File: config.mk
export PLATFORM = asap7
export DESIGN_NAME = head_gbus_arbiter
export DESIGN_NICKNAME = d
export VERILOG_FILES = /design/src/rtl/gbus_pkg.sv /design/src/rtl/gbus_sync_fifo.sv /design/src/rtl/head_gbus_arbiter.sv
export SDC_FILE = /design/constraint.sdc
export NUM_CORES = 1
export LEC_CHECK = 0
export BUFFER_PORTS_ARGS = -buffer_cell BUFx3_ASAP7_75t_R
export CORE_UTILIZATION = 55
export CORNER = BC
export DETAILED_ROUTE_END_ITERATION = 16
export HOLD_SLACK_MARGIN = 6.0
export PLACE_DENSITY_LB_ADDON = 0.1
export SYNTH_ARGS = -nofsm -noshare
export SYNTH_HDL_FRONTEND = slang
export SYNTH_SLANG_ARGS = --single-unit
File: constraint.sdc
# times in ps, capacitances in fF
create_clock -name clk -period 500 [get_ports clk]
set_clock_uncertainty 10 [all_clocks]
set_input_delay 100 -clock clk [delete_from_list [all_inputs] [get_ports clk]]
set_output_delay 100 -clock clk [all_outputs]
set_load 0.5 [all_outputs]
File: src/rtl/gbus_pkg.sv
// rtl/gbus_pkg.sv - shared gbus field widths and write record type
package gbus_pkg;

    localparam int HEAD_SRAM_BIAS_WIDTH = 2;
    localparam int BUS_CORE_ADDR_WIDTH  = 4;
    localparam int BUS_CMEM_ADDR_WIDTH  = 13;
    localparam int GBUS_DATA_WIDTH      = 32;
    localparam int GBUS_ADDR_WIDTH      = HEAD_SRAM_BIAS_WIDTH + BUS_CORE_ADDR_WIDTH
                                          + BUS_CMEM_ADDR_WIDTH;

    typedef struct packed {
        logic [GBUS_ADDR_WIDTH-1:0] addr;
        logic [GBUS_DATA_WIDTH-1:0] data;
    } gbus_wr_t;

endpackage

File: src/rtl/gbus_sync_fifo.sv
// rtl/gbus_sync_fifo.sv - show-ahead sync FIFO that drops pushes when full
module gbus_sync_fifo #(
    parameter int WIDTH = 51,
    parameter int DEPTH = 4
) (
    input  logic             clk,
    input  logic             rst,
    input  logic             push,
    input  logic             pop,
    input  logic [WIDTH-1:0] din,
    output logic [WIDTH-1:0] dout,
    output logic             full,
    output logic             empty,
    output logic             overflow_pulse
);

    localparam int AW = $clog2(DEPTH);

    logic [WIDTH-1:0] mem [DEPTH];
    logic [AW-1:0]    wr_ptr;
    logic [AW-1:0]    rd_ptr;
    logic [AW:0]      count;
    logic             do_push;
    logic             do_pop;

    assign full  = (count == (AW+1)'(DEPTH));
    assign empty = (count == '0);
    assign dout  = mem[rd_ptr];

    // A pop in the same cycle frees the slot, so a full FIFO still accepts the push.
    assign do_pop         = pop & ~empty;
    assign do_push        = push & (~full | do_pop);
    assign overflow_pulse = push & full & ~do_pop;

    always_ff @(posedge clk) begin
        if (rst) begin
            wr_ptr <= '0;
            rd_ptr <= '0;
            count  <= '0;
        end else begin
            if (do_push) wr_ptr <= wr_ptr + AW'(1);
            if (do_pop)  rd_ptr <= rd_ptr + AW'(1);
            case ({do_push, do_pop})
                2'b10:   count <= count + (AW+1)'(1);
                2'b01:   count <= count - (AW+1)'(1);
                default: count <= count;
            endcase
        end
    end

    always_ff @(posedge clk) begin
        if (!rst && do_push) mem[wr_ptr] <= din;
    end

endmodule

File: src/rtl/head_gbus_arbiter.sv
// rtl/head_gbus_arbiter.sv - per-core gbus write FIFOs drained round-robin onto one registered bus
module head_gbus_arbiter #(
    parameter int CORE_NUM        = 8,
    parameter int GBUS_ADDR_WIDTH = gbus_pkg::GBUS_ADDR_WIDTH,
    parameter int GBUS_DATA_WIDTH = gbus_pkg::GBUS_DATA_WIDTH,
    parameter int FIFO_DEPTH      = 4
) (
    input  logic                                clk,
    input  logic                                rst,
    input  logic [CORE_NUM*GBUS_ADDR_WIDTH-1:0] core_gbus_addr,
    input  logic [CORE_NUM-1:0]                 core_gbus_wen,
    input  logic [CORE_NUM*GBUS_DATA_WIDTH-1:0] core_gbus_wdata,
    output logic [GBUS_ADDR_WIDTH-1:0]          head_gbus_addr,
    output logic                                head_gbus_wen,
    output logic [GBUS_DATA_WIDTH-1:0]          head_gbus_wdata,
    input  logic                                err_clear,
    output logic [CORE_NUM-1:0]                 fifo_overflow,
    output logic                                busy
);

    localparam int PW = $clog2(CORE_NUM);
    localparam int EW = GBUS_ADDR_WIDTH + GBUS_DATA_WIDTH;

    logic [EW-1:0]       fifo_dout [CORE_NUM];
    logic [CORE_NUM-1:0] fifo_empty;
    logic [CORE_NUM-1:0] fifo_full_unused;
    logic [CORE_NUM-1:0] fifo_ovf;
    logic [CORE_NUM-1:0] grant_vec;
    logic                grant_any;
    logic [PW-1:0]       grant_idx;
    logic [PW-1:0]       rr_ptr;
    logic [EW-1:0]       head_entry;

    for (genvar i = 0; i < CORE_NUM; i++) begin : g_fifo
        gbus_sync_fifo #(
            .WIDTH (EW),
            .DEPTH (FIFO_DEPTH)
        ) u_fifo (
            .clk            (clk),
            .rst            (rst),
            .push           (core_gbus_wen[i]),
            .pop            (grant_vec[i]),
            .din            ({core_gbus_addr[i*GBUS_ADDR_WIDTH +: GBUS_ADDR_WIDTH],
                              core_gbus_wdata[i*GBUS_DATA_WIDTH +: GBUS_DATA_WIDTH]}),
            .dout           (fifo_dout[i]),
            .full           (fifo_full_unused[i]),
            .empty          (fifo_empty[i]),
            .overflow_pulse (fifo_ovf[i])
        );
    end

    // First non-empty FIFO at or above rr_ptr; the PW-bit sum wraps modulo CORE_NUM.
    always_comb begin
        logic [PW-1:0] cand;
        cand      = '0;
        grant_any = 1'b0;
        grant_idx = '0;
        for (int k = 0; k < CORE_NUM; k++) begin
            cand = rr_ptr + PW'(k);
            if (!grant_any && !fifo_empty[cand]) begin
                grant_any = 1'b1;
                grant_idx = cand;
            end
        end
    end

    assign grant_vec  = grant_any ? (CORE_NUM'(1) << grant_idx) : '0;
    assign head_entry = fifo_dout[grant_idx];

    always_ff @(posedge clk) begin
        if (rst) begin
            rr_ptr          <= '0;
            head_gbus_wen   <= 1'b0;
            head_gbus_addr  <= '0;
            head_gbus_wdata <= '0;
            fifo_overflow   <= '0;
        end else begin
            head_gbus_wen <= grant_any;
            if (grant_any) begin
                head_gbus_addr  <= head_entry[EW-1 -: GBUS_ADDR_WIDTH];
                head_gbus_wdata <= head_entry[GBUS_DATA_WIDTH-1:0];
                rr_ptr          <= grant_idx + PW'(1);
            end else begin
                head_gbus_addr  <= '0;
                head_gbus_wdata <= '0;
            end
            fifo_overflow <= (err_clear ? '0 : fifo_overflow) | fifo_ovf;
        end
    end

    // FIFO empties and the output strobe are all flops, so this matches the post-edge state.
    assign busy = (~&fifo_empty) | head_gbus_wen;

endmodule

File: asap7_excerpts/config.mk
# Excerpt of asap7/config.mk
# A value set with ?= is a default, which the design's own settings replace.
export DONT_USE_CELLS          = *x1p*_ASAP7* *xp*_ASAP7*
export DONT_USE_CELLS          += SDF* ICG*
export IO_PLACER_H             ?= M4
export IO_PLACER_V             ?= M5
export MIN_ROUTING_LAYER       ?= M2
export MIN_CLK_ROUTING_LAYER   ?= M4
export MAX_ROUTING_LAYER       ?= M7
File: asap7_excerpts/tech.lef
# Excerpt of asap7/lef/asap7_tech_1x_201209.lef
LAYER M2
  TYPE ROUTING ;
  DIRECTION HORIZONTAL ;
  WIDTH 0.018 ;
  PITCH 0.045 0.036 ;
END M2
LAYER M3
  TYPE ROUTING ;
  DIRECTION VERTICAL ;
  PITCH 0.036 ;
  WIDTH 0.018 ;
END M3
LAYER M4
  TYPE ROUTING ;
  DIRECTION HORIZONTAL ;
  PITCH 0.048 ;
  WIDTH 0.024 ;
END M4
LAYER M5
  TYPE ROUTING ;
  DIRECTION VERTICAL ;
  PITCH 0.048 ;
  WIDTH 0.024 ;
END M5
LAYER M6
  TYPE ROUTING ;
  DIRECTION HORIZONTAL ;
  PITCH 0.064 ;
  WIDTH 0.032 ;
END M6
LAYER M7
  TYPE ROUTING ;
  DIRECTION VERTICAL ;
  PITCH 0.064 ;
  WIDTH 0.032 ;
  TYPE ROUTING ;
  DIRECTION VERTICAL ;
END M7
# Excerpt of asap7/lef/asap7sc7p5t_28_R_1x_220121a.lef
SITE asap7sc7p5t
  CLASS CORE ;
  SIZE 0.054 BY 0.270 ;
END asap7sc7p5t
File: asap7_excerpts/setRC.tcl
# Excerpt of asap7/setRC.tcl
# Resistance in kohm and capacitance in fF, per um of wire. Final timing uses extracted values instead.
set_layer_rc -layer M2 -resistance 4.62311E-02 -capacitance 1.84542E-01
set_layer_rc -layer M3 -resistance 3.63251E-02 -capacitance 1.53955E-01
set_layer_rc -layer M4 -resistance 2.03083E-02 -capacitance 1.89434E-01
set_layer_rc -layer M5 -resistance 1.93005E-02 -capacitance 1.71593E-01
set_layer_rc -layer M6 -resistance 1.18619E-02 -capacitance 1.76146E-01
set_layer_rc -layer M7 -resistance 1.25311E-02 -capacitance 1.47030E-01
set_wire_rc -signal -resistance 3.23151E-02 -capacitance 1.73323E-01
set_wire_rc -clock -resistance 5.13971E-02 -capacitance 1.44549E-01
File: asap7_excerpts/cells.lib
/* An excerpt, not the whole library; the values are those that the flow read. It holds, for a
   selection of cell families, the type with the most instances after synthesis of the first run. It
   also covers part of the worst setup path after synthesis of the first run. Delay tables are given
   for some arcs of that path, cut to the rows and columns near its slews and loads. Where several
   tables fit an arc's edges, the slowest sets its delay; tables that set no delay on this path are
   left out. All files have the units and conditions of the first. Other cells, attributes and
   tables are omitted. */
/* asap7/lib/NLDM/asap7sc7p5t_AO_RVT_FF_nldm_211120.lib.gz */
library (asap7sc7p5t_AO_RVT_FF_nldm_211120) {
  delay_model : table_lookup;
  capacitive_load_unit (1,ff);
  leakage_power_unit : "1pW";
  time_unit : "1ps";
  voltage_unit : "1V";
  input_threshold_pct_fall : 50;
  input_threshold_pct_rise : 50;
  nom_temperature : 0;
  nom_voltage : 0.77;
  output_threshold_pct_fall : 50;
  output_threshold_pct_rise : 50;
  slew_lower_threshold_pct_fall : 10;
  slew_lower_threshold_pct_rise : 10;
  slew_upper_threshold_pct_fall : 90;
  slew_upper_threshold_pct_rise : 90;
  operating_conditions (PVT_0P77V_0C) {
    process : 1;
    temperature : 0;
    voltage : 0.77;
  }
  lu_table_template (delay_template_7x7_x1) {
    variable_1 : input_net_transition;
    variable_2 : total_output_net_capacitance;
  }
  cell (AO21x2_ASAP7_75t_R) {
    area : 0.10206;
    pin (Y) {
      direction : output;
      function : "(A1 * A2) + (B)";
      timing () {
        related_pin : "B";
        timing_sense : positive_unate;
        timing_type : combinational;
        when : "(!A1 * A2)";
        cell_rise (delay_template_7x7_x1) {
          index_1 ("5, 10");
          index_2 ("1.44, 2.88, 5.76");
          values ( \
            "11.8225, 14.0856, 18.1421", \
            "13.3961, 15.6574, 19.7166" \
          );
        }
      }
    }
    pin (A1) {
      direction : input;
      capacitance : 0.619635;
      rise_capacitance : 0.619635;
      fall_capacitance : 0.612907;
    }
    pin (A2) {
      direction : input;
      capacitance : 0.635558;
      rise_capacitance : 0.635482;
      fall_capacitance : 0.635558;
    }
    pin (B) {
      direction : input;
      capacitance : 0.635811;
      rise_capacitance : 0.628616;
      fall_capacitance : 0.635811;
    }
  }
}
/* asap7/lib/NLDM/asap7sc7p5t_INVBUF_RVT_FF_nldm_220122.lib.gz */
library (asap7sc7p5t_INVBUF_RVT_FF_nldm_211120) {
  lu_table_template (delay_template_7x7_x1) {
    variable_1 : input_net_transition;
    variable_2 : total_output_net_capacitance;
  }
  cell (BUFx3_ASAP7_75t_R) {
    area : 0.08748;
    pin (Y) {
      direction : output;
      function : "A";
      timing () {
        related_pin : "A";
        timing_sense : positive_unate;
        timing_type : combinational;
        cell_fall (delay_template_7x7_x1) {
          index_1 ("5, 10, 20");
          index_2 ("1.44, 2.88, 5.76, 11.52, 23.04");
          values ( \
            "12.1753, 13.7857, 16.5021, 21.2998, 30.376", \
            "13.7892, 15.4008, 18.1104, 22.91, 31.9999", \
            "16.8735, 18.4813, 21.196, 26.0084, 35.091" \
          );
        }
      }
    }
    pin (A) {
      direction : input;
      capacitance : 0.693513;
      rise_capacitance : 0.693366;
      fall_capacitance : 0.693513;
    }
  }
}
/* asap7/lib/NLDM/asap7sc7p5t_SIMPLE_RVT_FF_nldm_211120.lib.gz */
library (asap7sc7p5t_SIMPLE_RVT_FF_nldm_250407) {
  lu_table_template (delay_template_7x7) {
    variable_1 : input_net_transition;
    variable_2 : total_output_net_capacitance;
  }
  cell (NAND2x1_ASAP7_75t_R) {
    area : 0.08748;
    cell_leakage_power : 73.0228;
    leakage_power () {
      value : 73.0228;
    }
    pin (Y) {
      direction : output;
      function : "(!A) + (!B)";
    }
    pin (A) {
      direction : input;
      capacitance : 1.07898;
      rise_capacitance : 1.07898;
      fall_capacitance : 1.04531;
    }
    pin (B) {
      direction : input;
      capacitance : 1.08055;
      rise_capacitance : 1.07894;
      fall_capacitance : 1.08055;
    }
  }
  cell (NOR2x1_ASAP7_75t_R) {
    area : 0.08748;
    cell_leakage_power : 45.8729;
    leakage_power () {
      value : 45.8729;
    }
    pin (Y) {
      direction : output;
      function : "(!A * !B)";
      timing () {
        related_pin : "B";
        timing_sense : negative_unate;
        timing_type : combinational;
        cell_rise (delay_template_7x7) {
          index_1 ("5, 10");
          index_2 ("0.72, 1.44, 2.88");
          values ( \
            "5.97304, 7.93538, 11.7201", \
            "7.35075, 9.4301, 13.2457" \
          );
        }
      }
    }
    pin (A) {
      direction : input;
      capacitance : 1.08944;
      rise_capacitance : 1.05275;
      fall_capacitance : 1.08944;
    }
    pin (B) {
      direction : input;
      capacitance : 1.10419;
      rise_capacitance : 1.10419;
      fall_capacitance : 1.10223;
    }
  }
  cell (XNOR2x2_ASAP7_75t_R) {
    area : 0.16038;
    pin (Y) {
      direction : output;
      function : "(A * B) + (!A * !B)";
      timing () {
        related_pin : "B";
        timing_sense : negative_unate;
        timing_type : combinational;
        when : "!A";
        cell_fall (delay_template_7x7) {
          index_1 ("10, 20, 40");
          index_2 ("1.44, 2.88, 5.76");
          values ( \
            "25.7601, 28.3497, 32.6001", \
            "27.6704, 30.2613, 34.5213", \
            "30.3133, 32.8804, 37.1038" \
          );
        }
      }
    }
    pin (A) {
      direction : input;
      capacitance : 1.08224;
      rise_capacitance : 1.07583;
      fall_capacitance : 1.08224;
    }
    pin (B) {
      direction : input;
      capacitance : 1.01434;
      rise_capacitance : 1.01434;
      fall_capacitance : 0.918217;
    }
  }
}
/* asap7/lib/NLDM/asap7sc7p5t_SEQ_RVT_FF_nldm_220123.lib */
library (asap7sc7p5t_SEQ_RVT_FF_nldm_220123) {
  lu_table_template (delay_template_7x7) {
    variable_1 : input_net_transition;
    variable_2 : total_output_net_capacitance;
  }
  cell (DFFHQNx1_ASAP7_75t_R) {
    area : 0.2916;
    leakage_power () {
      value : 150.698;
    }
    pin (QN) {
      direction : output;
      function : "IQN";
      timing () {
        related_pin : "CLK";
        timing_sense : non_unate;
        timing_type : rising_edge;
        cell_fall (delay_template_7x7) {
          index_1 ("5, 10, 20");
          index_2 ("1.44, 2.88");
          values ( \
            "35.789, 41.5655", \
            "37.3171, 43.095", \
            "40.0331, 45.8049" \
          );
        }
      }
    }
    pin (CLK) {
      direction : input;
      capacitance : 0.52201;
      rise_capacitance : 0.517449;
      fall_capacitance : 0.52201;
    }
    pin (D) {
      direction : input;
      capacitance : 0.62135;
      rise_capacitance : 0.62135;
      fall_capacitance : 0.619256;
    }
    ff (IQN,IQNN) {
      clocked_on : "CLK";
      next_state : "!D";
    }
  }
}
**Cells and area after synthesis of the first run, for the excerpt's cell types**

Instances and area:

| cell type | number | area (µm²) |
|---|---|---|
| DFFHQNx1 | 1767 | 515.257 |
| NAND2x1 | 1307 | 114.336 |
| NOR2x1 | 1147 | 100.340 |
| BUFx3 | 112 | 9.798 |
| AO21x2 | 105 | 10.716 |
| XNOR2x2 | 27 | 4.330 |
| types not in the excerpt (36) | 4888 | 432.589 |
| total | 9353 | 1187.366 |

**Worst setup path after synthesis of the first run, arc by arc**

No wires, ideal clock.

- Path kind: reg2reg
- Launch clock arrival: 0.0 ps

Arc by arc:

| cell type | pins | edges | input transition (ps) | fanout | load (fF) | arc delay (ps) | arrival at the output (ps) |
|---|---|---|---|---|---|---|---|
| DFFHQNx1 | CLK to QN | rise to fall | 0.0 | 3 | 2.57 | 38.8 | 38.8 |
| BUFx6f | A to Y | fall to fall | 23.1 | 10 | 8.48 | 20.1 | 58.9 |
| BUFx3 | A to Y | fall to fall | 11.0 | 10 | 8.38 | 20.6 | 79.5 |
| NAND2x1 | B to Y | fall to rise | 17.0 | 2 | 2.03 | 13.7 | 93.2 |
| XNOR2x2 | B to Y | rise to fall | 17.9 | 4 | 3.79 | 31.2 | 124.4 |
| AO211x2 | B to Y | fall to fall | 14.5 | 2 | 2.01 | 20.0 | 144.4 |
| OAI21x1 | B to Y | fall to rise | 9.6 | 9 | 6.39 | 13.8 | 158.2 |
| AND5x1 | B to Y | rise to rise | 44.6 | 1 | 0.91 | 34.2 | 192.4 |
| AOI211x1 | A1 to Y | rise to fall | 14.1 | 7 | 7.03 | 38.5 | 230.9 |
| OA211x2 | C to Y | fall to fall | 71.7 | 2 | 1.57 | 48.9 | 279.8 |
| AO221x1 | B1 to Y | fall to fall | 13.1 | 1 | 0.69 | 21.0 | 300.8 |
| BUFx3 | A to Y | fall to fall | 9.0 | 7 | 4.88 | 16.9 | 317.7 |
| AND4x2 | C to Y | fall to fall | 11.4 | 4 | 4.68 | 19.8 | 337.6 |
| BUFx12f | A to Y | fall to fall | 14.5 | 10 | 15.15 | 17.9 | 355.5 |
| BUFx12f | A to Y | fall to fall | 11.3 | 10 | 11.02 | 15.8 | 371.3 |
| NOR2x1 | B to Y | fall to rise | 9.2 | 1 | 0.63 | 6.9 | 378.2 |
| AO21x2 | B to Y | rise to rise | 9.6 | 1 | 0.62 | 12.0 | 390.2 |

- Data arrival time: 390.2 ps
- Data required time: 475.0 ps
- Setup slack: 84.8 ps

==> run summary, run 1 <==
Outcome = finished, violations left
Violated checks = max-slew violations
Largest net degree at the start of global routing = 112
Worst path arrival time = 563 ps
Via count = 81631
Reg power frac = 0.378
Layout cell share with drive strength beyond 1 = 0.312
Ant. Diodes = 0
First drt pass iteration count = 6
Final setup viols = 0
All-Layer GR Usage = 0.147
Initial DRC count = 1994
P_leak = 808 nW
Vias in the first global route = 70274
# rows = 171
CTS Sinks = 1767
Yosys top cell area share = 0.434
Grt M2 use = 0.360
Layout net count = 9986
Synth async-reset ratio = 0
M4 Use GR = 0.0629
Dpl cells = 9748
Period utilisation layout = 0.996
Post-route ant nets = 0
Share of the yosys chip area belonging to registers = 0.434
Power Density = 25400 nW/µm²
Layout area overhead = 7.01%
Post-synthesis cell type count = 42
Top Ports = 480
Input/output buffers = 479
CTS tree = built
Root Buffer = BUFx16f
Total Wirelength = 30.0 mm
PostCTS Resize Cnt = 0
FF-to-FF path depth = 13
CTS Buf Count = 91
CP startpoint kind = flop
Post-Layout Cell Count = 10063
Top post-synthesis cells by area = DFFHQNx1, NAND2x1, NOR2x1, OA211x2, AO21x1
Commonest non-fill, non-tap cell in the layout = DFFHQNx1
Commonest non-fill, non-tap cells in the layout = DFFHQNx1, NAND2x1, NOR2x1, AO21x1, INVx1
Top_reg_cell synth = DFFHQNx1
Peak VDD IR = 13500 µV
Residual DRC = 0
Detailed Place HPWL = 21.4 mm
Cell Area, Synth = 1190 µm²
Die Area = 2350 µm²
WHS Path Cells = 2
Worst Path Required = 564 ps
Comb pwr share = 0.471
Crit path capture type = flop
Syn Inst Count = 9353
Fin. Hold Viols = 0
Setup WS pre-CTS = 30.1 ps
Pint = 21.0 mW
RSZ-0062 raised after global routing = no
Slew @ Worst Pin = 373 ps
Flops & latches, synth = 1767
Synth Net Count = 9772
Area leader, netlist = DFFHQNx1
Die Ht = 48.5 µm
Gr busiest metal = M2
Min Clock Period, post-route = 498 ps
P_sw = 11.2 mW
Post-DR wirelength/cell = 2.98 µm
GPL Wtd Cong = 0.614
Maximum clock path buffer count = 3
M3 usage = 0.266
Die Width = 48.5 µm
Switching Share = 0.349
Final worst setup slack = 1.76 ps
Clock Latency Late Sink = 86 ps
Max transition margin = -0.167
Fmax = 2010 MHz
CP Class = flop to flop
Total gr overflow = 0
First-pass GRT wire length = 42.9 mm
TNS Setup = 0 ps
Initial core utilization = 0.554
Clock power share = 0.151
Critical path fanouts, max = 51
Core ar. = 2140 µm²
Fin util = 0.593
Max Cap Viol = 0
Final Slew Violations = 50
Min Hold Slack = 19.7 ps
Worst-path clk slew = 21 ps
Min-Delay Path Class = input pin to flop
Vias per cell = 8.11
Mapped Avg Cell Area = 0.127 µm²
Yosys warns = 1
H-tree depth = 3
==> metrics by stage <==
stage	power, mW	instance area [µm²]
final	32.2	1270
after global routing	33.0	1270
after floorplan	24.4	1190
after CTS	32.1	1270
after detailed placement	27.3	1210
after global placement	27.2	1210
==> layer usage <==
layer / up-vias / wire (µm)
M5: 12 / 1150
M4: 507 / 3970
M2: 45029 / 11900
M3: 4611 / 12900
M7: - / 0
M1: 31472 / -
M6: 0 / 12
==> sequential cells by signal, summed over array words and instances, names as in the netlist, named ones only <==
name                  cells
g_fifo.u_fifo.wr_ptr     16
fifo_overflow             8
head_gbus_addr           19
head_gbus_wen             1
g_fifo.u_fifo.count      24
g_fifo.u_fifo.rd_ptr     16
g_fifo.u_fifo.mem      1632
rr_ptr                    3
head_gbus_wdata          32
==> area by class of cell <==
type	count	area (µm²)
Fill cell	11183	871
Clock buffer	146	49.4
Clock inverter	15	1.46
Tap cell	428	12.5
Timing Repair Buffer	852	78.2
Sequential cell	1767	515
Multi-Input combinational cell	5920	573
Inverter	935	41.0
==> synthesized netlist by cell type (all sizes together), types with 6 or more instances <==
library cell  number
DFFHQN          1767
NAND2           1308
AO21            1197
NOR2            1147
INV              935
OA21             892
OA211            825
BUF              731
OR5              104
AND4              89
AND3              85
AND2              56
XNOR2             27
OR3               24
OR2               23
AOI211            20
OR4               19
AOI21             15
OAI21             12
AND5              11
XOR2              10
AO31               8
NAND3              8
AO211              6
==> cells by family (layout without fill, tap and decap cells) <==
kind of cell / after synthesis / in the layout / synth area share
AO/OA/AOI/OAI: 3004 / 3004 / 0.259
flip-flops: 1767 / 1767 / 0.434
buffers and inverters: 1666 / 1948 / 0.0844
XOR/XNOR: 37 / 37 / 0.00500
AND/OR/NAND/NOR: 2879 / 2879 / 0.217
==> worst paths after layout <==
check | startpoint | end | slack [ps]
setup / recovery | rr_ptr[1]$_SDFFE_PP0P_ | head_gbus_wdata[10]$_SDFF_PP0_ | 2
hold / removal | core_gbus_wdata[152] | g_fifo[4].u_fifo.mem[1][24]$_DFFE_PP_ | 20
setup reg to reg | rr_ptr[1]$_SDFFE_PP0P_ | head_gbus_wdata[10]$_SDFF_PP0_ | 2
hold reg to reg | g_fifo[4].u_fifo.mem[3][38]$_DFFE_PP_ | g_fifo[4].u_fifo.mem[3][38]$_DFFE_PP_ | 35
==> what timing repair did <==
action	4_1_cts	5_1_grt
endpoints found under the setup margin	0	20
setup buffers	0	2
endpoints found under the hold margin	449	0
hold buffers	152	0
==> worst max-delay path: stages, from the launching register on <==
cell      delay, ps
DFFHQNx1         39
BUFx6f           22
INVx4            20
AOI21x1          23
AO22x1           32
AOI211x1         20
AND2x2           23
AO32x1           27
OR3x1            33
AO32x2           42
BUFx6f           25
OA21x2           41
OR5x1            45
AND3x1           21
==> power by group through the flow <==
stage	combinational, mW	sequential (mW)	clock [mW]
final	15.2	12.2	4.86
after CTS	15.1	12.2	4.87
after global placement	14.9	12.4	0
after global routing	15.7	12.3	5.02
after detailed placement	15.0	12.4	0
after floorplan	12.3	12.1	0
(Power assumes the default switching activity.)
==> inputs of run 2 (changes only) <==
--- a/config.mk
+++ b/config.mk
@@ -5,12 +5,14 @@
 export SDC_FILE = /design/constraint.sdc
 export NUM_CORES = 1
 export LEC_CHECK = 0
+export ABC_AREA = 1
 export BUFFER_PORTS_ARGS = -buffer_cell BUFx3_ASAP7_75t_R
 export CORE_UTILIZATION = 55
 export CORNER = BC
 export DETAILED_ROUTE_END_ITERATION = 16
 export HOLD_SLACK_MARGIN = 6.0
 export PLACE_DENSITY_LB_ADDON = 0.1
+export SETUP_SLACK_MARGIN = 2.0
 export SYNTH_ARGS = -nofsm -noshare
 export SYNTH_HDL_FRONTEND = slang
 export SYNTH_SLANG_ARGS = --single-unit
==> run summary, run 2 <==
Outcome = finished, final reports clean (was finished, violations left)
Via count = 100596 (was 81631)
CP startpoint kind = flop (unchanged)
Dpl cell area = 1430 µm² (was 1210 µm²)
Worst Path Required = 567 ps (was 564 ps)
CP Class = flop to flop (unchanged)
Syn Inst Count = 11411 (was 9353)
Post-DR wirelength/cell = 3.09 µm (was 2.98 µm)
CTS tree = built (unchanged)
Vias per cell = 8.18 (was 8.11)
Flops & latches, synth = 1767 (unchanged)
Fmax = 2020 MHz (was 2010 MHz)
Max Cap Viol = 0 (unchanged)
Fin. Hold Viols = 0 (unchanged)
Clock Latency Late Sink = 86 ps (about the same)
H-tree depth = 3 (unchanged)
Min Clock Period, post-route = 496 ps (was 498 ps)
Critical Path Slowest Stage Cell = DFFHQNx2 (was OR5x1)
Top_reg_cell synth = DFFHQNx1 (unchanged)
Synth Net Count = 11830 (was 9772)
Residual DRC = 0 (unchanged)
Cell Area, Synth = 1400 µm² (was 1190 µm²)
Layout cell share with drive strength beyond 1 = 0.137 (was 0.312)
Die Width = 52.5 µm (was 48.5 µm)
First-pass GRT wire length = 54.6 mm (was 42.9 mm)
Power Density = 23800 nW/µm² (was 25400 nW/µm²)
Root Buffer = BUFx16f (unchanged)
Worst setup path endpoint = g_fifo[0].u_fifo.mem[0][40]$_DFFE_PP_ (was head_gbus_wdata[10]$_SDFF_PP0_)
Total power = 36.0 mW (was 32.2 mW)
Most flops, register = g_fifo.u_fifo.mem (unchanged)
Yosys warns = 1 (unchanged)
Layout area overhead = 7.97% (was 7.01%)
Area leader, netlist = DFFHQNx1 (unchanged)
Count leader, synth = AO21x1 (was DFFHQNx1)
Input/output buffers = 479 (unchanged)
Total gr overflow = 0 (unchanged)
Storage cell area = 516 µm² (was 515 µm²)
Core ar. = 2530 µm² (was 2140 µm²)
First drt pass iteration count = 6 (unchanged)
Commonest non-fill, non-tap cells in the layout = AO21x1, DFFHQNx1, INVx1, OAI21x1, NOR2x1 (was DFFHQNx1, NAND2x1, NOR2x1, AO21x1, INVx1)
Yosys top cell area share = 0.368 (was 0.434)
Dpl cells = 11836 (was 9748)
Ant. Diodes = 0 (unchanged)
Commonest cells in the netlist = AO21x1, DFFHQNx1, INVx1, OAI21x1, NOR2x1 (was DFFHQNx1, NAND2x1, NOR2x1, AO21x1, INVx1)
Worst-path clk slew = 24 ps (was 21 ps)
Mapped Avg Cell Area = 0.123 µm² (was 0.127 µm²)
Crit path from = rr_ptr[0]$_SDFFE_PP0P_ (was rr_ptr[1]$_SDFFE_PP0P_)
Detailed Place HPWL = 26.1 mm (was 21.4 mm)
Top post-synthesis cells by area = DFFHQNx1, AO21x1, OAI21x1, NOR2x1, AOI21x1 (was DFFHQNx1, NAND2x1, NOR2x1, OA211x2, AO21x1)
Initial core utilization = 0.553 (was 0.554)
RSZ-0062 raised after global routing = yes (was no)
Top Ports = 480 (unchanged)
Worst path arrival time = 563 ps (about the same)
Fin util = 0.597 (was 0.593)
Total Wirelength = 38.0 mm (was 30.0 mm)
All-Layer GR Usage = 0.160 (was 0.147)
Min-Delay Path Class = input pin to flop (unchanged)
Initial DRC count = 1861 (was 1994)
Fillers = 13452 (was 11183)
Post-route cell area = 1510 µm² (was 1270 µm²)
# rows = 186 (was 171)
Max reg flops = 1632 (unchanged)
Final setup viols = 0 (unchanged)
Crit path capture type = flop (unchanged)
Post-Layout Cell Count = 12300 (was 10063)
Commonest non-fill, non-tap cell in the layout = AO21x1 (was DFFHQNx1)
Most Frequent Cell on Critical Path = OAI21x1 (was BUFx6f)
Reg-to-reg startpoint = rr_ptr[0]$_SDFFE_PP0P_ (was rr_ptr[1]$_SDFFE_PP0P_)
Reg-to-reg endpoint = g_fifo[0].u_fifo.mem[0][40]$_DFFE_PP_ (was head_gbus_wdata[10]$_SDFF_PP0_)
Top Registers = g_fifo.u_fifo.mem: 1632 flops, head_gbus_wdata: 32 flops, g_fifo.u_fifo.count: 24 flops (unchanged)
Final Slew Violations = 0 (was 50)
Max transition margin = 0.000865 (was -0.167)
Min Hold Slack = 19.4 ps (was 19.7 ps)
Post-route ant nets = 0 (unchanged)
Layout net count = 12080 (was 9986)
P_leak = 855 nW (was 808 nW)
CTS Buf Count = 94 (was 91)
Vias in the first global route = 88491 (was 70274)
Synth async-reset ratio = 0 (unchanged)
GPL Wtd Cong = 0.621 (was 0.614)
Largest net degree at the start of global routing = 104 (was 112)
Peak VDD IR = 25000 µV (was 13500 µV)
Die Ht = 52.5 µm (was 48.5 µm)
Post-synthesis cell type count = 34 (was 42)
Die Area = 2750 µm² (was 2350 µm²)
Slew @ Worst Pin = 320 ps (was 373 ps)
FF-to-FF path depth = 21 (was 13)
Slowest stage delay, CP = 53 ps (was 45 ps)
Area of the multi-input gates = 747 µm² (was 573 µm²)
Share of the yosys chip area belonging to registers = 0.368 (was 0.434)
Crit-path cells = XOR2x2 -> INVx3 -> AOI21x1 -> OAI21x1 -> NAND2x2 -> NOR2x2 -> NAND3x2 -> NOR3x2 -> BUFx4f -> NAND2x1 -> INVx1 -> NOR2x1 -> OAI21x1 -> BUFx3 -> NOR2x1 -> NAND2x2 -> NAND2x1 -> NAND3x2 -> BUFx24 -> OAI21x1 -> OAI21x1 (was BUFx6f -> INVx4 -> AOI21x1 -> AO22x1 -> AOI211x1 -> AND2x2 -> AO32x1 -> OR3x1 -> AO32x2 -> BUFx6f -> OA21x2 -> OR5x1 -> AND3x1)
Critical path fanouts, max = 59 (was 51)
Period utilisation layout = 0.992 (was 0.996)
CTS Sinks = 1767 (unchanged)
Maximum clock path buffer count = 3 (unchanged)
R2r setup slk = 4 ps (was 2 ps)
[run 2: where the power goes]
group          switching, mW  leakage [nW]  internal, mW  total (mW)
Combinational           11.9           525          7.38        19.3
Clock                   2.03          56.8          3.25        5.28
Sequential              1.41           273          10.0        11.4
[run 2: critical path: cells and delay by family (launching register included)]
family                    cells  cell delay, ps
AOI/OAI and AO/OA             5              97
DFF                           1              53
and+or+nand+nor              10             141
xor gates and xnor gates      1              34
buffers and inverters         5              95
[run 2: cell families (layout without fill, tap and decap cells)]
family                 Yosys count  in the layout  synth area share
buffers and inverters         2553           2881             0.102
XOR/XNOR                         7              7          0.000812
AND/OR/NAND/NOR               2634           2635             0.203
AO/OA/AOI/OAI                 4450           4450             0.326
flip-flops                    1767           1767             0.368
[run 2: cell type report]
type / instances / area share
Clock buffer: 155 / 0.0357
Clock inverter: 20 / 0.00131
Sequential cell: 1767 / 0.341
Tap cell: 560 / 0.0108
Inverter: 1582 / 0.0462
Timing Repair Buffer: 1124 / 0.0710
Multi-Input combinational cell: 7092 / 0.494
[run 2: stage by stage]
step	setup slack (ps)	TNS (ps)
5_1_grt	-4.08	-20.8
3_3_place_gp	-0.376	-1.16
3_5_place_dp	-5.03	-156
6_report	3.82	0
2_1_floorplan	27.0	0
4_1_cts	-3.32	-3.32
[run 2: metal layers]
metal	track usage	vias to the layer above	share of wire	wire, µm
M1	-	37604	-	-
M2	0.374	56144	0.37	13900
M3	0.325	6195	0.49	18400
M4	0.0468	644	0.12	4430
M5	0.0325	7	0.032	1230
M6	0	2	0.00037	14
M7	0	-	0	0
[run 2: repair_timing]
item	in CTS	in global routing
setup buffers	8	37
gates resized for setup	7	38
endpoints found under the setup margin	274	1362
pin swaps	4	10
cloned	0	3
hold buffers	241	0
hold endpoints to repair	711	0
[run 2: worst min-delay path by stage]
stage,slack [ps],end,start,cells past startpoint
CTS,6,g_fifo[2].u_fifo.mem[3][48]$_DFFE_PP_,core_gbus_addr[54],3
floorplan,31,g_fifo[0].u_fifo.mem[3][0]$_DFFE_PP_,g_fifo[0].u_fifo.mem[3][0]$_DFFE_PP_,3
detailed placement,32,g_fifo[0].u_fifo.mem[3][30]$_DFFE_PP_,g_fifo[0].u_fifo.mem[3][30]$_DFFE_PP_,3
finish,19,g_fifo[5].u_fifo.mem[2][13]$_DFFE_PP_,core_gbus_wdata[173],3
global placement,32,g_fifo[0].u_fifo.mem[3][24]$_DFFE_PP_,g_fifo[0].u_fifo.mem[3][24]$_DFFE_PP_,3
global route,17,g_fifo[2].u_fifo.mem[3][39]$_DFFE_PP_,core_gbus_addr[45],3
